[src/rtl/operand_collector_pkg.sv]
// Shared types and constants for the operand collector and its slots.
package collector_pkg;

  typedef enum logic {FILL, FULL} state_e;

  localparam int unsigned NCH_MAX   = 8;
  localparam int unsigned WIDTH_MAX = 16;

  // Low n bits set; callers slice down to their own channel count.
  function automatic logic [NCH_MAX-1:0] all_ones(input int unsigned n);
    logic [NCH_MAX-1:0] m;
    m = '0;
    for (int unsigned i = 0; i < NCH_MAX; i++) begin
      if (i < n) m[i] = 1'b1;
    end
    return m;
  endfunction

  function automatic int unsigned sel_width(input int unsigned n);
    return (n > 1) ? $clog2(n) : 1;
  endfunction

endpackage

[src/rtl/operand_collector_if.sv]
// Operand write bus plus frame output handshake of the operand collector.
interface operand_collector_if
  import collector_pkg::*;
#(
  parameter int unsigned WIDTH = 8,
  parameter int unsigned NCH   = 2
) ();

  localparam int unsigned SELW = sel_width(NCH);

  logic [WIDTH-1:0]     data_bus;
  logic                 wr_en;
  logic [SELW-1:0]      sel;
  logic                 clr;
  logic                 out_ready;
  logic                 out_valid;
  logic [NCH*WIDTH-1:0] s_out;
  logic [NCH-1:0]       fill_mask;
  logic                 zero_err;
  logic                 drop_err;

  modport master (
    output data_bus, wr_en, sel, clr, out_ready,
    input  out_valid, s_out, fill_mask, zero_err, drop_err
  );

  modport slave (
    input  data_bus, wr_en, sel, clr, out_ready,
    output out_valid, s_out, fill_mask, zero_err, drop_err
  );

endinterface

[src/rtl/operand_collector_slot.sv]
// One operand register with load enable and synchronous clear.
module operand_slot #(
  parameter int unsigned WIDTH = 8
) (
  input  logic             clk,
  input  logic             rst_n,
  input  logic             clr_i,
  input  logic             ld_i,
  input  logic [WIDTH-1:0] d_i,
  output logic [WIDTH-1:0] q_o,
  output logic             is_zero_o
);

  logic [WIDTH-1:0] val_q;
  logic [WIDTH-1:0] val_d;

  always_comb begin
    val_d = val_q;
    if (clr_i)     val_d = '0;
    else if (ld_i) val_d = d_i;
  end

  always_ff @(posedge clk or negedge rst_n) begin
    if (!rst_n) val_q <= '0;
    else        val_q <= val_d;
  end

  assign q_o       = val_q;
  assign is_zero_o = (val_q == '0);

endmodule

[src/rtl/operand_collector.sv]
// Collects NCH operands from a shared bus into a frame, with optional
// zero-operand rejection, one pending frame and back-pressured output.
module operand_collector
  import collector_pkg::*;
#(
  parameter int unsigned WIDTH       = 8,
  parameter int unsigned NCH         = 2,
  parameter bit          ZERO_REJECT = 1'b1
) (
  input  logic                clk,
  input  logic                rst_n,
  operand_collector_if.slave  bus
);

  localparam int unsigned        SELW   = sel_width(NCH);
  localparam logic [NCH_MAX-1:0] ONES_W = all_ones(NCH);
  localparam logic [NCH-1:0]     ONES   = ONES_W[NCH-1:0];

  state_e               state_q, state_d;
  logic [NCH-1:0]       mask_q, mask_d;
  logic                 out_valid_q, out_valid_d;
  logic [NCH*WIDTH-1:0] s_out_q, s_out_d;
  logic                 zero_err_q, zero_err_d;
  logic                 drop_err_q, drop_err_d;

  logic [WIDTH-1:0]     slot_q [NCH];
  logic [NCH-1:0]       slot_zero;
  logic [NCH-1:0]       ld;
  logic                 sel_ok, wr_acc, complete, out_free, zero_any, do_xfer;
  logic [NCH-1:0]       new_mask;
  logic [NCH*WIDTH-1:0] frame;

  assign sel_ok   = (32'(bus.sel) < NCH);
  assign wr_acc   = bus.wr_en && !bus.clr && sel_ok && (state_q == FILL);
  assign out_free = !out_valid_q || bus.out_ready;

  // Frame as it will look after this edge: the slot being written this cycle
  // contributes the bus value, so completion can transfer without a bubble.
  always_comb begin
    ld       = '0;
    frame    = '0;
    zero_any = 1'b0;
    for (int unsigned i = 0; i < NCH; i++) begin
      ld[i] = wr_acc && (bus.sel == SELW'(i));
      frame[i*WIDTH +: WIDTH] = ld[i] ? bus.data_bus : slot_q[i];
      zero_any = zero_any | (ld[i] ? (bus.data_bus == '0) : slot_zero[i]);
    end
  end

  assign new_mask = mask_q | ld;
  assign complete = wr_acc && (new_mask == ONES);

  for (genvar g = 0; g < int'(NCH); g++) begin : g_slot
    operand_slot #(.WIDTH(WIDTH)) u_slot (
      .clk       (clk),
      .rst_n     (rst_n),
      .clr_i     (bus.clr),
      .ld_i      (ld[g]),
      .d_i       (bus.data_bus),
      .q_o       (slot_q[g]),
      .is_zero_o (slot_zero[g])
    );
  end

  always_comb begin
    state_d     = state_q;
    mask_d      = mask_q;
    out_valid_d = out_valid_q && !bus.out_ready;
    s_out_d     = s_out_q;
    zero_err_d  = 1'b0;
    drop_err_d  = bus.wr_en && !bus.clr && (!sel_ok || (state_q == FULL));
    do_xfer     = 1'b0;

    if (bus.clr) begin
      state_d = FILL;
      mask_d  = '0;
    end else begin
      unique case (state_q)
        FILL: begin
          mask_d = new_mask;
          if (complete) begin
            if (out_free) do_xfer = 1'b1;
            else          state_d = FULL;
          end
        end
        FULL: begin
          if (bus.out_ready) begin
            do_xfer = 1'b1;
            state_d = FILL;
          end
        end
        default: state_d = FILL;
      endcase
    end

    if (do_xfer) begin
      mask_d = '0;
      if (ZERO_REJECT && zero_any) begin
        zero_err_d = 1'b1;
      end else begin
        out_valid_d = 1'b1;
        s_out_d     = frame;
      end
    end
  end

  always_ff @(posedge clk or negedge rst_n) begin
    if (!rst_n) begin
      state_q     <= FILL;
      mask_q      <= '0;
      out_valid_q <= 1'b0;
      s_out_q     <= '0;
      zero_err_q  <= 1'b0;
      drop_err_q  <= 1'b0;
    end else begin
      state_q     <= state_d;
      mask_q      <= mask_d;
      out_valid_q <= out_valid_d;
      s_out_q     <= s_out_d;
      zero_err_q  <= zero_err_d;
      drop_err_q  <= drop_err_d;
    end
  end

  assign bus.out_valid = out_valid_q;
  assign bus.s_out     = s_out_q;
  assign bus.fill_mask = mask_q;
  assign bus.zero_err  = zero_err_q;
  assign bus.drop_err  = drop_err_q;

endmodule

[src/flat_wrapper.sv]
// flat-port wrapper written by rule: the top's interface ports become plain ports
module operand_collector_flat import collector_pkg::*;
#(
  parameter int unsigned WIDTH       = 8,
  parameter int unsigned NCH         = 2,
  parameter bit          ZERO_REJECT = 1'b1
)
  (clk, rst_n, bus_data_bus, bus_wr_en, bus_sel, bus_clr, bus_out_ready, bus_out_valid, bus_s_out, bus_fill_mask, bus_zero_err, bus_drop_err);
  operand_collector_if #(.WIDTH(WIDTH), .NCH(NCH)) bus_i ();
  input  logic clk;
  input  logic rst_n;
  input wire logic [$bits(bus_i.data_bus)-1:0] bus_data_bus;
  input wire logic [$bits(bus_i.wr_en)-1:0] bus_wr_en;
  input wire logic [$bits(bus_i.sel)-1:0] bus_sel;
  input wire logic [$bits(bus_i.clr)-1:0] bus_clr;
  input wire logic [$bits(bus_i.out_ready)-1:0] bus_out_ready;
  output wire logic [$bits(bus_i.out_valid)-1:0] bus_out_valid;
  output wire logic [$bits(bus_i.s_out)-1:0] bus_s_out;
  output wire logic [$bits(bus_i.fill_mask)-1:0] bus_fill_mask;
  output wire logic [$bits(bus_i.zero_err)-1:0] bus_zero_err;
  output wire logic [$bits(bus_i.drop_err)-1:0] bus_drop_err;
  assign bus_i.data_bus = bus_data_bus;
  assign bus_i.wr_en = bus_wr_en;
  assign bus_i.sel = bus_sel;
  assign bus_i.clr = bus_clr;
  assign bus_i.out_ready = bus_out_ready;
  assign bus_out_valid = bus_i.out_valid;
  assign bus_s_out = bus_i.s_out;
  assign bus_fill_mask = bus_i.fill_mask;
  assign bus_zero_err = bus_i.zero_err;
  assign bus_drop_err = bus_i.drop_err;
  operand_collector #(.WIDTH(WIDTH), .NCH(NCH), .ZERO_REJECT(ZERO_REJECT)) u_core (.clk(clk), .rst_n(rst_n), .bus(bus_i));
endmodule
[config.mk]
export PLATFORM = asap7
export DESIGN_NAME = operand_collector_flat
export DESIGN_NICKNAME = d
export VERILOG_FILES = /design/src/rtl/operand_collector_pkg.sv /design/src/rtl/operand_collector_if.sv /design/src/rtl/operand_collector_slot.sv /design/src/rtl/operand_collector.sv /design/src/flat_wrapper.sv
export SDC_FILE = /design/constraint.sdc
export NUM_CORES = 1
export LEC_CHECK = 0
export ABC_AREA = 1
export BUFFER_PORTS_ARGS = -buffer_cell BUFx2_ASAP7_75t_R
export CAP_MARGIN = 40
export CORE_UTILIZATION = 35
export CORNER = BC
export CTS_BUF_LIST = BUFx8_ASAP7_75t_R
export DETAILED_ROUTE_END_ITERATION = 10
export HOLD_SLACK_MARGIN = 8.0
export PLACE_DENSITY = 0.53
export SLEW_MARGIN = 20
export SYNTH_ARGS = -nofsm -noshare
export SYNTH_HDL_FRONTEND = slang
export SYNTH_HIERARCHICAL = 1
export SYNTH_MINIMUM_KEEP_SIZE = 0
export SYNTH_SLANG_ARGS = --single-unit
[constraint.sdc]
# times in ps, capacitances in fF
create_clock -name clk -period 301 [get_ports clk]
set_input_delay 30.1 -clock clk [delete_from_list [all_inputs] [get_ports clk]]
set_output_delay 30.1 -clock clk [all_outputs]
set_load 5 [all_outputs]
Word level (Yosys, flattened, before mapping)
Cells that the tools add are included.
Widths: inputs -> output; s select.
{"block": "classes", "n_eq_ne": 2, "muxes": 23, "bitwise": 5, "reduce_logical": 15}
{"cell": "$mux 8", "count": 4}
{"cell": "$logic_not 8->1", "count": 3}
{"cell": "$mux 1", "count": 14}
{"cell": "$logic_and 1x1->1", "count": 7}
{"cell": "$mux 2", "count": 3}
{"cell": "$pmux 1 s2", "count": 2}
{"cell": "$logic_not 1->1", "count": 3}
{"cell": "$ne 3x3->1 const B", "count": 1}
{"cell": "$not 1->1", "count": 3}
{"cell": "$eq 2x2->1 const B", "count": 1}
{"cell": "$or 2x2->2", "count": 1}
{"cell": "$reduce_and 2->1", "count": 1}
{"cell": "$logic_or 1x1->1", "count": 1}
{"cell": "$or 1x1->1", "count": 1}
{"block": "totals", "regBits": 38}

Depth between registers and ports, before layout
Gate-level depths: netlist of run 1.
{"block": "logic_depth", "ltp_word": 11, "mapped_depth": 10, "ltp_nobuf": 9}

By module
Netlist of run 1, hierarchy kept.
{"mod": "operand_collector", "n_inst": 1, "cells_each": 193, "area_per_inst_um2": 25.938}
{"mod": "operand_slot", "n_inst": 2, "cells_each": 51, "area_per_inst_um2": 6.488}

Worst setup path before layout of run 1
OpenSTA, ideal clock, no wires.
{"block": "synth_path", "path_type": "reg-to-reg", "startpoint": "register u_core.state_q", "endpoint": "register u_core.s_out_q[12] (netlist: u_core/bus.s_out[12])", "t_arrival_ps": 185.2, "required_ps": 286.0, "slack_ps": 100.7, "stages_incl_launch_ff": 8, "path_buffers": 1, "period_less_slack_ps": 200.3, "cell_sequence": "DFFASRHQNx1 > NAND3x2 > NOR2x2 > BUFx6f > NAND2x1 > OA21x2 > NAND3x1 > NAND2x2"}
{"block": "synth_via", "elab_chain_cells": 10, "word_cells_on_any_way": 16, "classes_between": "eq/ne (1); mux (6); bitwise (4); reduce/logical (5)"}
{"element": "start: declaration", "line": "operand_collector.sv:19", "text": "state_e state_q, state_d;"}
{"element": "start signal: assignment", "line": "operand_collector.sv:116", "text": "state_q <= state_d;"}
{"element": "$not 1->1 (*)", "line": "operand_collector.sv:34", "text": "assign wr_acc = bus.wr_en && !bus.clr && sel_ok && (state_q == FILL);"}
{"element": "$logic_and 1x1->1 (*)", "line": "operand_collector.sv:34"}
{"element": "$logic_and 1x1->1 (*)", "line": "operand_collector.sv:44", "text": "ld[i] = wr_acc && (bus.sel == SELW'(i));"}
{"element": "net u_core.ld[1]", "line": "operand_collector.sv:28", "text": "logic [NCH-1:0] ld;"}
{"element": "$or 2x2->2", "line": "operand_collector.sv:50", "text": "assign new_mask = mask_q | ld;"}
{"element": "$eq 2x2->1", "line": "operand_collector.sv:51", "text": "assign complete = wr_acc && (new_mask == ONES);"}
{"element": "$logic_and 1x1->1", "line": "operand_collector.sv:51"}
{"element": "$mux 1", "line": "operand_collector.sv:81", "text": "if (complete) begin"}
{"element": "$pmux 1 s2", "line": "operand_collector.sv:78", "text": "unique case (state_q)"}
{"element": "$mux 1", "line": "operand_collector.sv:74", "text": "if (bus.clr) begin"}
{"element": "$reduce_and 2->1 (no source line)"}
{"element": "end signal: assignment", "line": "operand_collector.sv:119", "text": "s_out_q <= s_out_d;"}
{"element": "end: declaration", "line": "operand_collector.sv:22", "text": "logic [NCH*WIDTH-1:0] s_out_q, s_out_d;"}
The timed path passes the listed nets; every way through them passes the cells marked *.
A chain may end at the register's enable or synchronous reset.

Worst setup path in the final report of run 1
{"block": "layout_path", "startpoint": "register u_core.state_q", "endpoint": "register u_core.s_out_q[7] (netlist: u_core/bus.s_out[7])"}
{"block": "layout_via", "elab_chain_cells": 10, "word_cells_on_any_way": 16, "classes_between": "eq/ne (1); mux (6); bitwise (4); reduce/logical (5)"}
{"element": "$not 1->1", "line": "operand_collector.sv:34, operand_collector.sv:78"}
{"element": "$logic_and 1x1->1", "line": "operand_collector.sv:34"}
{"element": "$logic_and 1x1->1", "line": "operand_collector.sv:44"}
{"element": "$or 2x2->2", "line": "operand_collector.sv:50"}
{"element": "$eq 2x2->1", "line": "operand_collector.sv:51"}
{"element": "$logic_and 1x1->1", "line": "operand_collector.sv:51"}
{"element": "$mux 1", "line": "operand_collector.sv:81"}
{"element": "$pmux 1 s2", "line": "operand_collector.sv:78"}
{"element": "$mux 1", "line": "operand_collector.sv:74"}
{"element": "$reduce_and 2->1 (no source line)"}
Several ways; a longest one is shown, not always the timed one.

==> metrics.txt, run 1 <==
run status finished, final reports clean; FFs w/ async S/R, synth 1.00; area leader, netlist DFFASRHQNx1_ASAP7_75t_R; post-synthesis cell area 38.9 um^2; Final #Nets 378; MaxCap Viol Count 0; Critical Path Fanout Max 17; power density normalized to cell area 8320 nW/um^2; post-route clock skew 1.88 ps; synthesis-to-finish area growth 15.2%; worst voltage drop across the vdd grid 3.38 mV; Gates resized, CTS repair 0; number of buffers added to fix hold violations after cts 0; capturing instance or port of the critical path u_core/bus.s_out[7]; number of endpoints failing setup at the final stage 0; vias in the first global route 2272; cell area after placement 43.9 um^2; number of instances in the synthesized netlist 295; Buffers & Inverters on Critical Path 1; Clock Sink Count 38; final-report hold violation count 0; FMAX 4.69 GHz; start point of the critical path u_core/state_q; number of remaining DRC errors 0; most frequent cells after synthesis 55 x NAND2x1_ASAP7_75t_R, 50 x INVx1_ASAP7_75t_R, 45 x OAI21x1_ASAP7_75t_R, 38 x DFFASRHQNx1_ASAP7_75t_R, 20 x INVx2_ASAP7_75t_R; number of antenna cells inserted 0; signal arrival time at the worst endpoint 235 ps; class of the tightest hold or removal check primary input to flop; CTS tree done; pins over their slew limit 0; post-route minimum period 213 ps; longest individual stage delay on the worst path 61 ps; worst setup path category flop to flop; total non-filler cell area in the finished layout 44.8 um^2; maximum number of pins on one net before global-route repair 39; minimum setup slack among reg-to-reg paths 88 ps; M2 layer wirelength in the final routing 321 um; unrepaired setup endpoints after global routing no; normalized max-slew margin 0.586; Clock H-tree levels 2; wire length on M3 309 um; Unique masters post-synth 19; Rows 38; starting density of the core 0.362; number of input and output port buffers inserted 34; Die Width 12.5 um; core outline area 107 um^2; Seq/Total Area, Yosys 0.370; ratio of cells with drive above 1 in the final layout 0.283; Worst R2R End u_core/bus.s_out[7]; CP Data Required Time 323 ps; Setup Fix Bufs, Post-CTS 0; vias 2358; largest cells by area after synthesis DFFASRHQNx1_ASAP7_75t_R 37%, OAI21x1_ASAP7_75t_R 13%, NAND2x1_ASAP7_75t_R 12%, NAND3x1_ASAP7_75t_R 6.6%, INVx1_ASAP7_75t_R 5.6%; CTS max path bufs 2; vertical die dimension 12.5 um; overflow left after global routing 0; Synth Warn # 35; weighted congestion at the end of routability-driven global placement 0.510; largest delay contributor family on the critical path simple AND/OR/NAND/NOR gates; launch point of the worst reg-to-reg path u_core/state_q; share of the cycle needed by the critical path after routing 0.708; cells along the critical path INVx2 -> NOR2x2 -> NAND2x1 -> OAI21x1 -> NAND2x2 -> OAI21x1 -> NAND2x2; M4 wirelength from detailed routing 38 um; area share of the largest cell type after synthesis 0.370; clock-pin slew on the worst setup and hold paths 11 ps; half-perimeter wire length after detailed placement 550 um; Lkg Pwr 0.0221 uW; synthesized flop and latch total 38; Slowest cell on crit path DFFASRHQNx1_ASAP7_75t_R; antenna viol nets, final 0; all-layer global routing usage 0.0568; Synth Flop Type DFFASRHQNx1_ASAP7_75t_R; root cell of the clock tree BUFx8_ASAP7_75t_R; first-pass detailed-route iteration total 2; area of the die 157 um^2; clock buffers created by TritonCTS 5; Top-Level Pins 35; Avg Vias per Cell 5.36; CP Launch Type flop; final setup TNS 0 ps; actual transition at the worst max-transition pin 132 ps; count of cells along the worst register-to-register path 7; number of logic stages on the critical path including buffering 7; average cell area after synthesis 0.132 um^2; first-pass GRT wire length 1140 um; Worst setup EP type flop; initial DRC count 29; drt wl/cell 1.56 um; total wirelength of the detailed-routed design 688 um; clock network latency to the later pin of the worst-skew pair 37 ps; leading cell type by number of instances after synthesis NAND2x1_ASAP7_75t_R
-- cell type report --
| class | instances | area (um^2) |
|---|---|---|
| clock buffers | 5 | 0.875 |
| clock inverters | 2 | 0.0875 |
| fillers | 594 | 62.7 |
| inverters | 71 | 3.44 |
| multi-input cells | 175 | 19.6 |
| flip-flops and latches | 38 | 14.4 |
| well taps | 76 | 2.22 |
| tie cells | 38 | 1.66 |
| repair buffers | 35 | 2.57 |
-- cells by family (layout without fill, tap and decap cells) --
family,after synthesis,after routing,share of synthesized area
compound gates,65,65,0.189
simple gates,110,110,0.314
flops,38,38,0.370
buf+inv,79,113,0.124
other cells,3,38,0.00337
-- worst min path at each step --
stage,start,to,slack (ps),depth (start not counted)
final,bus_data_bus[7],u_core/g_slot[1].u_slot/q_o[7],9,3
after CTS,bus_data_bus[7],u_core/g_slot[1].u_slot/q_o[7],9,3
after detailed placement,u_core/bus.s_out[0],u_core/bus.s_out[0],45,3
after floorplan,rst_n,u_core/bus.drop_err,13,0
after global placement,u_core/bus.s_out[0],u_core/bus.s_out[0],45,3
after global routing,bus_data_bus[7],u_core/g_slot[1].u_slot/q_o[7],9,3
-- where the power goes --
group          total (uW)  internal (uW)  switching, uW  leakage (uW)
Combinational         109           31.0           78.2        0.0175
Clock                 141           76.8           63.8      0.000794
Sequential            123            119           4.05       0.00383
Total                 373            227            146        0.0221
-- cells in the final DEF, fill, tap and decap left out, types with 4 or more instances in the layout --
cell / netlist / routed
NAND2x1_ASAP7_75t_R: 55 / 55
NAND3x1_ASAP7_75t_R: 16 / 16
DFFASRHQNx1_ASAP7_75t_R: 38 / 38
INVx2_ASAP7_75t_R: 20 / 20
NOR2x2_ASAP7_75t_R: 6 / 6
NOR2x1_ASAP7_75t_R: 12 / 12
NAND2x2_ASAP7_75t_R: 15 / 15
OA21x2_ASAP7_75t_R: 16 / 16
OAI21x1_ASAP7_75t_R: 45 / 45
BUFx8_ASAP7_75t_R: 0 / 5
TIEHIx1_ASAP7_75t_R: 3 / 38
AND2x2_ASAP7_75t_R: 4 / 4
INVx1_ASAP7_75t_R: 50 / 52
BUFx2_ASAP7_75t_R: 0 / 34
AOI21x1_ASAP7_75t_R: 4 / 4
-- sequential cells by signal (all words and copies together) (netlist names) --
name and flops:
u_core/state_q 1, u_core/bus.out_valid 1, u_core/bus.zero_err 1, u_core/bus.s_out 16, u_core/g_slot.u_slot/q_o 16, u_core/bus.fill_mask 2
u_core/bus.drop_err 1
-- worst min-delay path: cells and delay by family --
family	cells	cell delay, ps
buf+inv	2	21
compound gates	1	6
-- metrics by stage --
stage	instances	power, uW	hold WS (ps)	setup WS [ps]	util
3_3_place_gp	433	236	45.2	83.4	0.408
3_5_place_dp	433	236	45.5	82.6	0.408
4_1_cts	440	379	8.75	87.6	0.417
5_1_grt	440	388	9.33	79.9	0.417
2_1_floorplan	330	221	13.2	101	-
6_report	440	373	9.18	87.8	0.417
-- layer usage --
metal / track usage / share of wire / vias up
M5: 0.0166 / 0.026 / 0
M4: 0.0201 / 0.055 / 17
M1: - / - / 983
M6: 0 / 0 / 0
M2: 0.144 / 0.47 / 1281
M3: 0.0997 / 0.45 / 77
M7: 0 / 0 / -
No activity file was read; power rests on OpenSTA's default activity.
==> run 2, diff against run 1 <==
Settings changed: PLACE_DENSITY 0.53 to 0.55.
Clock period 301 ps to 190 ps, I/O delays scaled along.
==> run 2 against run 1 <==
Compared with the run above: fmax increased by 12%; power increased by 65%; utilization increased by 3.2 points; largest cell class unchanged.
==> metrics.txt, run 2 (synthesis gave the netlist of run 1 again) <==
run status finished, final reports clean (unchanged); total power of the final layout 615 uW (was 373 uW); largest delay contributor family on the critical path simple AND/OR/NAND/NOR gates (unchanged); commonest non-fill, non-tap cells in the layout 55 x NAND2x1_ASAP7_75t_R, 52 x INVx1_ASAP7_75t_R, 46 x BUFx2_ASAP7_75t_R (was 55 x NAND2x1_ASAP7_75t_R, 52 x INVx1_ASAP7_75t_R, 45 x OAI21x1_ASAP7_75t_R); all-layer global routing usage 0.0572 (was 0.0568); internal power 379 uW (was 227 uW); Critical Path Fanout Max 18 (was 17); post-route clock skew 1.79 ps (was 1.88 ps); overflow left after global routing 0 (unchanged); first-pass GRT wire length 1180 um (was 1140 um); FMAX 5.27 GHz (was 4.69 GHz); Clock Sink Count 38 (unchanged); weighted congestion at the end of routability-driven global placement 0.522 (was 0.510); CP Launch Type flop (unchanged); half-perimeter wire length after detailed placement 560 um (was 550 um); root cell of the clock tree BUFx8_ASAP7_75t_R (unchanged); first-pass detailed-route iteration total 2 (unchanged); normalized max-slew margin 0.593 (was 0.586); longest individual stage delay on the worst path 55 ps (was 61 ps); Worst setup EP type flop (unchanged); switching pwr 236 uW (was 146 uW); clock buffers created by TritonCTS 5 (unchanged); CP Data Required Time 212 ps (was 323 ps); Buffers & Inverters on Critical Path 1 (unchanged); cells along the critical path NAND3x2 -> NOR2x2 -> BUFx6f -> NAND2x1 -> OA21x2 -> NAND3x1 -> NAND2x2 (was INVx2 -> NOR2x2 -> NAND2x1 -> OAI21x1 -> NAND2x2 -> OAI21x1 -> NAND2x2); number of remaining DRC errors 0 (unchanged); initial DRC count 14 (was 29); drt wl/cell 1.47 um (was 1.56 um); Gate power share 0.326 (was 0.293); actual transition at the worst max-transition pin 130 ps (was 132 ps); Fill cells 588 (was 594); clock network latency to the later pin of the worst-skew pair 36 ps (was 37 ps); vertical die dimension 12.5 um (unchanged); synthesis-to-finish area growth 23.9% (was 15.2%); class of the tightest hold or removal check primary input to async pin (was primary input to flop); Avg Vias per Cell 5.36 (about the same); Rows 38 (unchanged); maximum number of pins on one net before global-route repair 39 (unchanged); total wirelength of the detailed-routed design 691 um (was 688 um); vias 2517 (was 2358); Die Width 12.5 um (unchanged); Top-Level Pins 35 (unchanged); worst voltage drop across the vdd grid 4.83 mV (was 3.38 mV); starting density of the core 0.362 (unchanged); signal arrival time at the worst endpoint 212 ps (was 235 ps); vias in the first global route 2395 (was 2272); Clock H-tree levels 2 (unchanged); share of the cycle needed by the critical path after routing 0.998 (was 0.708); ratio of cells with drive above 1 in the final layout 0.343 (was 0.283); Slowest cell on crit path DFFASRHQNx1_ASAP7_75t_R (unchanged); unrepaired setup endpoints after global routing yes (was no); switching power as a share of total power 0.383 (was 0.392); Clk pwr share 0.357 (was 0.377); Final #Nets 408 (was 378); CTS tree done (unchanged); antenna viol nets, final 0 (unchanged); number of endpoints failing setup at the final stage 0 (unchanged); CTS max path bufs 2 (unchanged); sequential group share of total power 0.317 (was 0.330); MaxCap Viol Count 0 (unchanged); final-report hold violation count 0 (unchanged); core outline area 107 um^2 (unchanged); count of cells along the worst register-to-register path 7 (unchanged); number of antenna cells inserted 0 (unchanged); post-placement worst setup slack 1.03 ps (was 82.6 ps); clock-pin slew on the worst setup and hold paths 11 ps (about the same); post-route minimum period 190 ps (was 213 ps); most common library cell in the layout ignoring fill and taps NAND2x1_ASAP7_75t_R (unchanged); number of logic stages on the critical path including buffering 7 (unchanged); slack of the critical path 0.388 ps (was 87.8 ps); worst setup path category flop to flop (unchanged); pins over their slew limit 0 (unchanged); power density normalized to cell area 12800 nW/um^2 (was 8320 nW/um^2); Lkg Pwr 0.0261 uW (was 0.0221 uW); area of the die 157 um^2 (unchanged); number of input and output port buffers inserted 34 (unchanged)
-- run 2: path summary, 6_finish.rpt --
path / startpoint / to / slack, ps
hold / removal: rst_n / u_core/bus.drop_err / 5
setup reg to reg: u_core/state_q / u_core/bus.s_out[9] / 0.4
min in group clk: bus_clr / u_core/bus.drop_err / 10
setup / recovery: u_core/state_q / u_core/bus.s_out[9] / 0.4
max in group asynchronous: rst_n / u_core/g_slot[1].u_slot/q_o[1] / 158
hold reg to reg: u_core/bus.fill_mask[1] / u_core/bus.fill_mask[1] / 45
-- run 2: worst reg2reg max path, stage by stage, from the launching register on --
cell                     delay (ps)
DFFASRHQNx1_ASAP7_75t_R          55
NAND3x2_ASAP7_75t_R              34
NOR2x2_ASAP7_75t_R               13
BUFx6f_ASAP7_75t_R               21
NAND2x1_ASAP7_75t_R              15
OA21x2_ASAP7_75t_R               18
NAND3x1_ASAP7_75t_R              10
NAND2x2_ASAP7_75t_R              10
-- run 2: metrics by stage --
stage               hold WS [ps]  TNS [ps]   util  area [um^2]  instances
floorplan                   2.10     -96.1      -         40.4        330
global placement            37.6         0  0.425         45.7        447
detailed placement          37.7         0  0.425         45.7        447
CTS                         8.37         0  0.442         47.5        466
global route                8.13     -64.0  0.449         48.2        470
finish                      5.22         0  0.449         48.2        470
-- run 2: area by class of cell --
class                      count  area, um^2  area share
inverter                      71        3.44      0.0713
multi-input combinational    175        19.8       0.411
tap                           76        2.22      0.0459
tie                           38        1.66      0.0345
sequential                    38        14.4       0.299
clock buffer                   5       0.875      0.0181
timing repair buffer          65        5.72       0.119
clock inverter                 2      0.0875     0.00181
-- run 2: layer usage --
| layer | vias up | global-route usage | routed length (um) |
|---|---|---|---|
| M1 | 1041 | - | - |
| M2 | 1389 | 0.144 | 321 |
| M3 | 69 | 0.106 | 322 |
| M4 | 18 | 0.0164 | 32 |
| M5 | 0 | 0.0141 | 14 |
| M6 | 0 | 0 | 0 |
| M7 | - | 0 | 0 |
-- run 2: what timing repair did --
| action | in CTS | in global routing |
|---|---|---|
| endpoints found under the setup margin | 2 | 16 |
| resized for setup | 0 | 2 |
| hold endpoints to repair | 19 | 0 |
| hold buffers | 11 | 0 |
| setup buffers | 1 | 3 |
| pin swaps | 1 | 1 |
| cloned | 0 | 1 |
-- run 2: power groups by stage --
stage	Combinational [uW]	Sequential [uW]	Clock, uW
floorplan	150	198	0
global placement	192	199	0
detailed placement	192	199	0
CTS	197	195	226
global route	211	195	234
finish	200	195	220
==> run 3, diff against run 2 <==
Settings changed: PLACE_DENSITY 0.55 to not set.
==> run 3 against run 2 <==
Compared with the run above: the run now ends with negative setup slack unresolved; cell count down 0.21%; combinational power down 3%; critical path depth unchanged; worst hold slack better by 0.31 ps; design area down 0.88%; critical path type unchanged; critical endpoint unchanged; largest cell class unchanged; largest power group unchanged.
==> metrics.txt, run 3 (synthesis gave the netlist of run 1 again) <==
run status finished, violations left (was finished, final reports clean); violated checks negative setup slack; weighted congestion at the end of routability-driven global placement 0.516 (was 0.522); Final #Nets 407 (was 408); Die Width 12.5 um (unchanged); cells along the critical path NAND3x2 -> NOR2x2 -> BUFx12f -> NAND2x1 -> OA21x2 -> NAND3x1 -> NAND2x2 (was NAND3x2 -> NOR2x2 -> BUFx6f -> NAND2x1 -> OA21x2 -> NAND3x1 -> NAND2x2); number of antenna cells inserted 0 (unchanged); Rows 38 (unchanged); Buffers & Inverters on Critical Path 1 (unchanged); first-pass GRT wire length 1140 um (was 1180 um); slack of the critical path -1.21 ps (was 0.388 ps); share of the cycle needed by the critical path after routing 1.01 (was 0.998); commonest non-fill, non-tap cells in the layout 54 x NAND2x1_ASAP7_75t_R, 52 x INVx1_ASAP7_75t_R, 46 x BUFx2_ASAP7_75t_R (was 55 x NAND2x1_ASAP7_75t_R, 52 x INVx1_ASAP7_75t_R, 46 x BUFx2_ASAP7_75t_R); internal power 376 uW (was 379 uW); Clock Sink Count 38 (unchanged); CP Data Required Time 212 ps (about the same); Final Hold Slack 5.53 ps (was 5.22 ps); root cell of the clock tree BUFx8_ASAP7_75t_R (unchanged); CTS tree done (unchanged); sequential group share of total power 0.318 (was 0.317); clock-pin slew on the worst setup and hold paths 12 ps (was 11 ps); clock buffers created by TritonCTS 5 (unchanged); number of endpoints failing setup at the final stage 5 (was 0); Slowest cell on crit path DFFASRHQNx1_ASAP7_75t_R (unchanged); starting density of the core 0.362 (unchanged); final setup TNS -3.21 ps (was 0 ps); first-pass detailed-route iteration total 3 (was 2); post-route clock skew 1.86 ps (was 1.79 ps); worst voltage drop across the vdd grid 4.15 mV (was 4.83 mV); normalized max-slew margin 0.601 (was 0.593); minimum setup slack among reg-to-reg paths -1 ps (was 0.4 ps); half-perimeter wire length after detailed placement 544 um (was 560 um); MaxCap Viol Count 0 (unchanged); CP Launch Type flop (unchanged); overflow left after global routing 0 (unchanged); longest individual stage delay on the worst path 56 ps (was 55 ps); drt wl/cell 1.44 um (was 1.47 um); Clock H-tree levels 2 (unchanged); Lkg Pwr 0.0256 uW (was 0.0261 uW); Gate power share 0.317 (was 0.326); Clk pwr share 0.364 (was 0.357); synthesis-to-finish area growth 22.9% (was 23.9%); pins over their slew limit 0 (unchanged); Worst setup EP type flop (unchanged); Avg Vias per Cell 5.42 (was 5.36); power density normalized to cell area 12800 nW/um^2 (about the same); switching power as a share of total power 0.386 (was 0.383); Top-Level Pins 35 (unchanged); vertical die dimension 12.5 um (unchanged); actual transition at the worst max-transition pin 128 ps (was 130 ps); Fill cells 585 (was 588); initial DRC count 48 (was 14); vias in the first global route 2373 (was 2395); post-route minimum period 191 ps (was 190 ps); FMAX 5.23 GHz (was 5.27 GHz); Critical Path Fanout Max 9 (was 18); area of the die 157 um^2 (unchanged); maximum number of pins on one net before global-route repair 39 (unchanged); post-layout util 0.445 (was 0.449); largest delay contributor family on the critical path simple AND/OR/NAND/NOR gates (unchanged); switching pwr 236 uW (about the same); antenna viol nets, final 0 (unchanged); all-layer global routing usage 0.0548 (was 0.0572); unrepaired setup endpoints after global routing yes (unchanged); CTS max path bufs 2 (unchanged); clock network latency to the later pin of the worst-skew pair 36 ps (about the same); final-report hold violation count 0 (unchanged); signal arrival time at the worst endpoint 214 ps (was 212 ps); post-placement worst setup slack -13.3 ps (was 1.03 ps); class of the tightest hold or removal check primary input to async pin (unchanged); most common library cell in the layout ignoring fill and taps NAND2x1_ASAP7_75t_R (unchanged); core outline area 107 um^2 (unchanged); number of remaining DRC errors 0 (unchanged); total wirelength of the detailed-routed design 677 um (was 691 um); vias 2542 (was 2517); ratio of cells with drive above 1 in the final layout 0.338 (was 0.343); number of input and output port buffers inserted 34 (unchanged); worst setup path category flop to flop (unchanged); total power of the final layout 612 uW (was 615 uW)
run 3: changes by cell type in the layout (fill, tap and decap cells not counted):
cell                 previous run  this run
NAND2x1_ASAP7_75t_R            55        54
NAND2x2_ASAP7_75t_R            15        16
BUFx4_ASAP7_75t_R               0         1
BUFx12f_ASAP7_75t_R             0         1
BUFx6f_ASAP7_75t_R             12         6
BUFx4f_ASAP7_75t_R              0         1
NAND3x1_ASAP7_75t_R            14        16
NAND3x2_ASAP7_75t_R             3         1
BUFx3_ASAP7_75t_R               7         9
run 3: repair_timing:
action | CTS | global route
endpoints found under the setup margin | 25 | 18
setup buffers | 2 | 2
hold buffers | 11 | 0
gates resized for setup | 0 | 3
hold endpoints to repair | 19 | 0
cloned | 0 | 2
pin swaps | 2 | 5
run 3: worst paths after layout:
kind,start,end,cells after the start
min reg2reg,u_core/bus.fill_mask[1],u_core/bus.fill_mask[1],1
min,rst_n,u_core/bus.drop_err,1
max,u_core/state_q,u_core/bus.s_out[9],7
max in group asynchronous,rst_n,u_core/bus.s_out[3],1
min in group clk,bus_clr,u_core/bus.drop_err,4
max reg2reg,u_core/state_q,u_core/bus.s_out[9],7
run 3: layout make-up:
cell class	count	area, um^2	area share
clock buffers	5	0.875	0.0183
clock inverters	2	0.0875	0.00183
inverters	71	3.44	0.0720
multi-input cells	175	19.6	0.410
flip-flops and latches	38	14.4	0.301
well taps	76	2.22	0.0464
tie cells	38	1.66	0.0348
repair buffers	64	5.50	0.115
run 3: metrics by stage:
step | area (um^2) | instances
6_report | 47.8 | 469
5_1_grt | 47.8 | 469
4_1_cts | 47.3 | 465
3_5_place_dp | 45.3 | 445
3_3_place_gp | 45.3 | 445
2_1_floorplan | 40.4 | 330
run 3: power by group through the flow:
stage                     sequential (uW)  combinational (uW)  clock (uW)
after CTS                             195                 193         227
final                                 195                 194         223
after floorplan                       198                 150           0
after detailed placement              199                 187           0
after global placement                199                 187           0
after global routing                  195                 205         238
run 3: per-layer routing:
metal	GRT usage	share of wire	vias up	routed length, um
M7	0	0	-	0
M5	0.0130	0.015	0	10
M6	0	0	0	0
M4	0.0171	0.062	16	42
M3	0.101	0.48	87	322
M1	-	-	1042	-
M2	0.138	0.45	1397	302
